## src/rtl/spike_rate_meter.sv

```systemverilog
// spike_rate_meter: counts spike rising edges over a programmable window
// and presents each window's count through a valid/ready output register.
// Optional inter-spike-interval measurement when SPIKE_RATE_ISI_EN is defined.
//
// Ports:
//   clk, rst_n   clock, asynchronous active-low reset
//   en           measurement enable (low aborts the current window)
//   spike        neuron spike level, synchronous to clk
//   win_len      window length in cycles (0 behaves as 1)
//   rate         edge count of the last completed window
//   rate_sat     that count saturated
//   rate_valid   rate/rate_sat hold an unconsumed sample
//   rate_ready   consumer accepts the sample
//   overrun      sticky: a completed window was dropped (output full)
//   isi          last inter-spike interval (0 when the ISI feature is off)
module spike_rate_meter #(
    parameter int CNT_W = 8,
    parameter int WIN_W = 16
) (
    input  logic             clk,
    input  logic             rst_n,
    input  logic             en,
    input  logic             spike,
    input  logic [WIN_W-1:0] win_len,
    output logic [CNT_W-1:0] rate,
    output logic             rate_sat,
    output logic             rate_valid,
    input  logic             rate_ready,
    output logic             overrun,
    output logic [WIN_W-1:0] isi
);

    localparam logic [WIN_W-1:0] WONE = {{(WIN_W-1){1'b0}}, 1'b1};
    localparam logic [CNT_W-1:0] CONE = {{(CNT_W-1){1'b0}}, 1'b1};

    typedef enum logic {
        S_IDLE  = 1'b0,
        S_COUNT = 1'b1
    } state_e;

    state_e           state_q;
    logic             spike_q;
    logic [WIN_W-1:0] len_q;
    logic [WIN_W-1:0] wcnt_q;
    logic [CNT_W-1:0] scnt_q;
    logic             sat_q;
    logic [CNT_W-1:0] rate_q;
    logic             rate_sat_q;
    logic             rate_valid_q;
    logic             overrun_q;

    logic             rise;
    logic [WIN_W-1:0] len_d;
    logic             scnt_max;
    logic [CNT_W-1:0] scnt_d;
    logic             sat_d;
    logic             close;
    logic             load;

    assign rise     = spike & ~spike_q;
    assign len_d    = (win_len == '0) ? WONE : win_len;
    assign scnt_max = &scnt_q;

    // The closing cycle's own rise is folded into the sample.
    assign scnt_d = (rise && !scnt_max) ? scnt_q + CONE : scnt_q;
    assign sat_d  = sat_q | (rise & scnt_max);

    assign close = (state_q == S_COUNT) && en
                 && (wcnt_q == len_q - WONE);

    // A close may refill the register in the same cycle it is drained.
    assign load = close && (!rate_valid_q || rate_ready);

    always_ff @(posedge clk or negedge rst_n) begin
        if (!rst_n) begin
            state_q      <= S_IDLE;
            spike_q      <= 1'b0;
            len_q        <= WONE;
            wcnt_q       <= '0;
            scnt_q       <= '0;
            sat_q        <= 1'b0;
            rate_q       <= '0;
            rate_sat_q   <= 1'b0;
            rate_valid_q <= 1'b0;
            overrun_q    <= 1'b0;
        end else begin
            spike_q <= spike;

            if (load) begin
                rate_q       <= scnt_d;
                rate_sat_q   <= sat_d;
                rate_valid_q <= 1'b1;
            end else if (rate_valid_q && rate_ready) begin
                rate_valid_q <= 1'b0;
            end

            if (close && rate_valid_q && !rate_ready) begin
                overrun_q <= 1'b1;
            end

            if (!en) begin
                state_q <= S_IDLE;
                wcnt_q  <= '0;
                scnt_q  <= '0;
                sat_q   <= 1'b0;
            end else begin
                unique case (state_q)
                    S_IDLE: begin
                        len_q   <= len_d;
                        state_q <= S_COUNT;
                        wcnt_q  <= '0;
                        scnt_q  <= '0;
                        sat_q   <= 1'b0;
                    end
                    S_COUNT: begin
                        if (close) begin
                            len_q  <= len_d;
                            wcnt_q <= '0;
                            scnt_q <= '0;
                            sat_q  <= 1'b0;
                        end else begin
                            wcnt_q <= wcnt_q + WONE;
                            scnt_q <= scnt_d;
                            sat_q  <= sat_d;
                        end
                    end
                    default: state_q <= S_IDLE;
                endcase
            end
        end
    end

    assign rate       = rate_q;
    assign rate_sat   = rate_sat_q;
    assign rate_valid = rate_valid_q;
    assign overrun    = overrun_q;

`ifdef SPIKE_RATE_ISI_EN
    logic [WIN_W-1:0] icnt_q;
    logic [WIN_W-1:0] icnt_d;
    logic [WIN_W-1:0] isi_q;
    logic             armed_q;

    // Saturating "cycles since last rise, plus this one".
    assign icnt_d = (&icnt_q) ? icnt_q : icnt_q + WONE;

    always_ff @(posedge clk or negedge rst_n) begin
        if (!rst_n) begin
            icnt_q  <= '0;
            isi_q   <= '0;
            armed_q <= 1'b0;
        end else if (rise) begin
            if (armed_q) begin
                isi_q <= icnt_d;
            end
            armed_q <= 1'b1;
            icnt_q  <= '0;
        end else begin
            icnt_q <= icnt_d;
        end
    end

    assign isi = isi_q;
`else
    assign isi = '0;
`endif

endmodule

```

## config.mk

```make
export PLATFORM = asap7
export DESIGN_NAME = spike_rate_meter
export DESIGN_NICKNAME = d
export VERILOG_FILES = /design/src/rtl/spike_rate_meter.sv
export SDC_FILE = /design/constraint.sdc
export NUM_CORES = 1
export LEC_CHECK = 0
export BUFFER_PORTS_ARGS = -buffer_cell BUFx2_ASAP7_75t_R
export CAP_MARGIN = 10
export CELL_PAD_IN_SITES_DETAIL_PLACEMENT = 1
export CELL_PAD_IN_SITES_GLOBAL_PLACEMENT = 1
export CORE_MARGIN = 0.75
export CORE_UTILIZATION = 47
export CORNER = BC
export CTS_CLUSTER_DIAMETER = 20
export DETAILED_ROUTE_END_ITERATION = 10
export GPL_TIMING_DRIVEN = 0
export PLACE_DENSITY_LB_ADDON = 0.1
export SYNTH_ARGS = -nofsm -noshare
export SYNTH_HDL_FRONTEND = slang
export SYNTH_SLANG_ARGS = --single-unit
```

## constraint.sdc

```tcl
# times in ps, capacitances in fF
create_clock -name clk -period 420 [get_ports clk]
set_clock_uncertainty 15 [all_clocks]
set_input_delay 84 -clock clk [delete_from_list [all_inputs] [get_ports clk]]
set_output_delay 84 -clock clk [all_outputs]
set_load 10 [all_outputs]
```

==> flow_summary_export.csv <==
group,metric,value,unit
routing,drt_pre_antenna_iters,4,
cells_and_area,layout-area-overhead-vs-synth,15.7,%
logic_synthesis,syn_area,51.6,sq um
sta,worst_slew_pin_slew,196,ps
routing,avgRoutedWirePerCell,1.77,microns
clock_tree,cts_sinks,54,
setup_path,crit_path_end_kind,"register",
power_and_ir_drop,pwr_density_cell,7370,nW/um^2
setup_path,ff2ff_setup_slack,91,ps
sta,final_hold_viol_count,0,
routing,ant_nets,0,
routing,wl_m2,396,microns
sta,rsz0062_at_grt,"false",
cells_and_area,drive_above_1_share,29.0,%
logic_synthesis,yosysWarningCount,1,
routing,number_of_remaining_drc_errors,0,
clock_tree,cts_buffer_depth,2,
clock_tree,h-tree-depth,2,
routing,m3WireLength,517,microns
setup_path,timing.critical_path.to,"wcnt_q[10]",
setup_path,crit_fanout,10,
clock_tree,holdBufCountCts,0,
placement,placement.io_buffers,31,
setup_path,r2r.worst_path.cells,9,
placement,dp_hpwl,772,microns
clock_tree,clk_latency,46,ps
power_and_ir_drop,p_total,0.440,mW
grt,grt_pass1_vias,3681,
logic_synthesis,synth_seq_cells,54,
setup_path,timing.critical_path.max_delay_family,"simple AND/OR/NAND/NOR gates",
floorplan,die-height,12.0,microns
floorplan,pin_count,48,
clock_tree,worst_setup_hold_path_clk_slew,41,ps
logic_synthesis,portion_of_the_post_synthesis_area_used_by_sequential_elements,39.7,%
setup_path,worstPathCellList,"AND3x1 -> BUFx6f -> AND4x1 -> XNOR2x2 -> OR5x1 -> AOI211x1 -> AOI211x1 -> BUFx3 -> AND3x2",
floorplan,floorplan.die_area,143,sq um
clock_tree,postCtsSetupBuffers,0,
clock_tree,tritoncts.num_buffers,5,
routing,post_drt_via_cell_ratio,6.40,
power_and_ir_drop,max-vdd-ir-drop,2.30,mV
setup_path,regToRegEndpoint,"wcnt_q[10]",
setup_path,setup.worst_path.start,"len_q[0]",
min_path,min_path_type,"input pin to register",
setup_path,critical_path_depth,9,
placement,gpl.final_weighted_congestion,0.554,
clock_tree,cts_tree,"built",
routing,m4WireLength,63,microns
logic_synthesis,syn_area_per_cell,0.135,sq um
sta,min_period,329,ps
sta,setup_viol_count_final,0,
setup_path,worstPathRequired,449,ps
logic_synthesis,ys_types,33,
grt,grt-ovfl-total,0,
routing,wirelength,1.00,mm
setup_path,worst-endpoint-arrival,358,ps
setup_path,reg2reg_from,"len_q[0]",
floorplan,initial_core_util,48.3,%
sta,max-slew-margin-rel,38.8,%
logic_synthesis,synth.top_cells.by_area,"DFFASRHQNx1_ASAP7_75t_R, OR3x1_ASAP7_75t_R, AOI21x1_ASAP7_75t_R, AND3x1_ASAP7_75t_R, XNOR2x2_ASAP7_75t_R",
cells_and_area,count_of_antenna_diodes_in_the_layout,0,
setup_path,timing.critical_path.mode_cell,"AOI211x1_ASAP7_75t_R",
grt,gr-usage-all-layers,8.74,%
run_status,outcome,"finished clean",
clock_tree,root_buffer,"BUFx2_ASAP7_75t_R",
logic_synthesis,netlist.top_cell.by_area,"DFFASRHQNx1_ASAP7_75t_R",
grt,wire_length_of_the_first_global_routing_pass,1.70,mm
logic_synthesis,async_set_or_reset_register_ratio_after_synthesis,100,%
run,max_cap_viol_count,0,
sta,tns_setup,0,ps
logic_synthesis,synth_top_area_share,39.7,%
setup_path,cp_slowest_cell,"DFFASRHQNx1_ASAP7_75t_R",
floorplan,std_cell_rows,38,
setup_path,worstSetupStartpointType,"register",
logic_synthesis,post-synth-top-count-cell,"DFFASRHQNx1_ASAP7_75t_R",
grt,grt_start_max_net_pins,55,
logic_synthesis,post_synth_most_frequent_cells,"DFFASRHQNx1_ASAP7_75t_R, OR3x1_ASAP7_75t_R, INVx1_ASAP7_75t_R",
logic_synthesis,synth-main-ff-cell,"DFFASRHQNx1_ASAP7_75t_R",
floorplan,core_area,107,sq um
routing,detailedRoute.firstIterationViolations,42,
sta,drv_slew,0,
routing,vias,3625,
floorplan,die_x,12.0,microns
power_and_ir_drop,static-leakage-power,30.5,nW
sta,min_period_over_period,78.3,%
setup_path,critical_path.n_buffers_inverters,2,
setup_path,path_class,"register to register",
clock_tree,cts_resized,0,
sta,maxClockFrequency,3040,MHz
setup_path,worst_path_largest_cell_delay,65,ps
cells_and_area,layout.nets,510,
logic_synthesis,synthCells,383,
state kept, by name (all words and copies together) (netlist names):
signal	count
len_q	16
overrun	1
spike_q	1
state_q	1
sat_q	1
rate_valid	1
rate_sat	1
wcnt_q	16
rate	8
scnt_q	8
metrics by stage:
stage / std cells / util, % / cell area [sq um] / setup slack (ps) / hold slack (ps)
global route: 566 / 55.8 / 59.7 / 78.7 / 14.9
finish: 566 / 55.8 / 59.7 / 91.0 / 18.1
detailed placement: 558 / 55.2 / 59.0 / 92.8 / 24.5
floorplan: 451 / - / 54.6 / 117 / 23.1
global placement: 558 / 55.2 / 59.0 / 93.4 / 24.3
CTS: 566 / 55.8 / 59.7 / 90.2 / 18.1
area by class of cell:
class                      count  area, sq um
buffer                        36         2.95
clock buffer                   5        0.365
clock inverter                 3        0.277
fill                         827         47.2
inverter                      39         1.71
multi-input combinational    252         26.4
sequential                    54         20.5
tap                           76         2.22
tie                           70         3.06
timing repair buffer          31         2.26
layer usage:
metal / part of all wire [%] / vias to the layer above / GRT usage, %
M1: - / 1411 / -
M5: 2.3 / 0 / 1.77
M4: 6.3 / 37 / 1.82
M6: 0 / 0 / 0
M7: 0 / - / 0
M3: 52 / 173 / 18.8
M2: 40 / 2004 / 20.0
cells in the final DEF, fill, tap and decap left out, types with 10 or more instances in the layout:
cell type,count
AND2x2_ASAP7_75t_R,18
AND3x1_ASAP7_75t_R,31
AND4x1_ASAP7_75t_R,13
AO21x1_ASAP7_75t_R,10
AOI21x1_ASAP7_75t_R,24
BUFx2_ASAP7_75t_R,64
DFFASRHQNx1_ASAP7_75t_R,54
INVx1_ASAP7_75t_R,39
NAND2x1_ASAP7_75t_R,22
NOR2x1_ASAP7_75t_R,20
OR2x2_ASAP7_75t_R,10
OR3x1_ASAP7_75t_R,40
TIEHIx1_ASAP7_75t_R,54
TIELOx1_ASAP7_75t_R,16
XNOR2x2_ASAP7_75t_R,16
how the worst min path moves through the flow:
stage / from / slack, ps / to / depth (start not counted)
5_1_grt: spike / 15 / spike_q / 1
2_1_floorplan: rate_sat / 23 / rate_sat / 1
4_1_cts: spike / 18 / spike_q / 1
6_report: spike / 18 / spike_q / 1
3_3_place_gp: rate[7] / 24 / rate[7] / 1
3_5_place_dp: rate_sat / 24 / rate_sat / 1
where the power goes:
group | switching [mW] | internal [mW] | leakage, nW
combinational | 0.103 | 0.0823 | 24.4
sequential | 0.0187 | 0.145 | 5.70
clock | 0.0690 | 0.0226 | 0.429
cells by family (layout without fill, tap and decap cells):
group           count (synthesis)  count (layout)  share of synthesized area, %
xor+xnor                       24              24                          7.46
flops                          54              54                          39.7
other cells                     2              70                         0.170
compound gates                 50              50                          11.5
simple gates                  178             178                          32.2
buf+inv                        75             114                          9.01
Power figures use the tool's default switching activity.
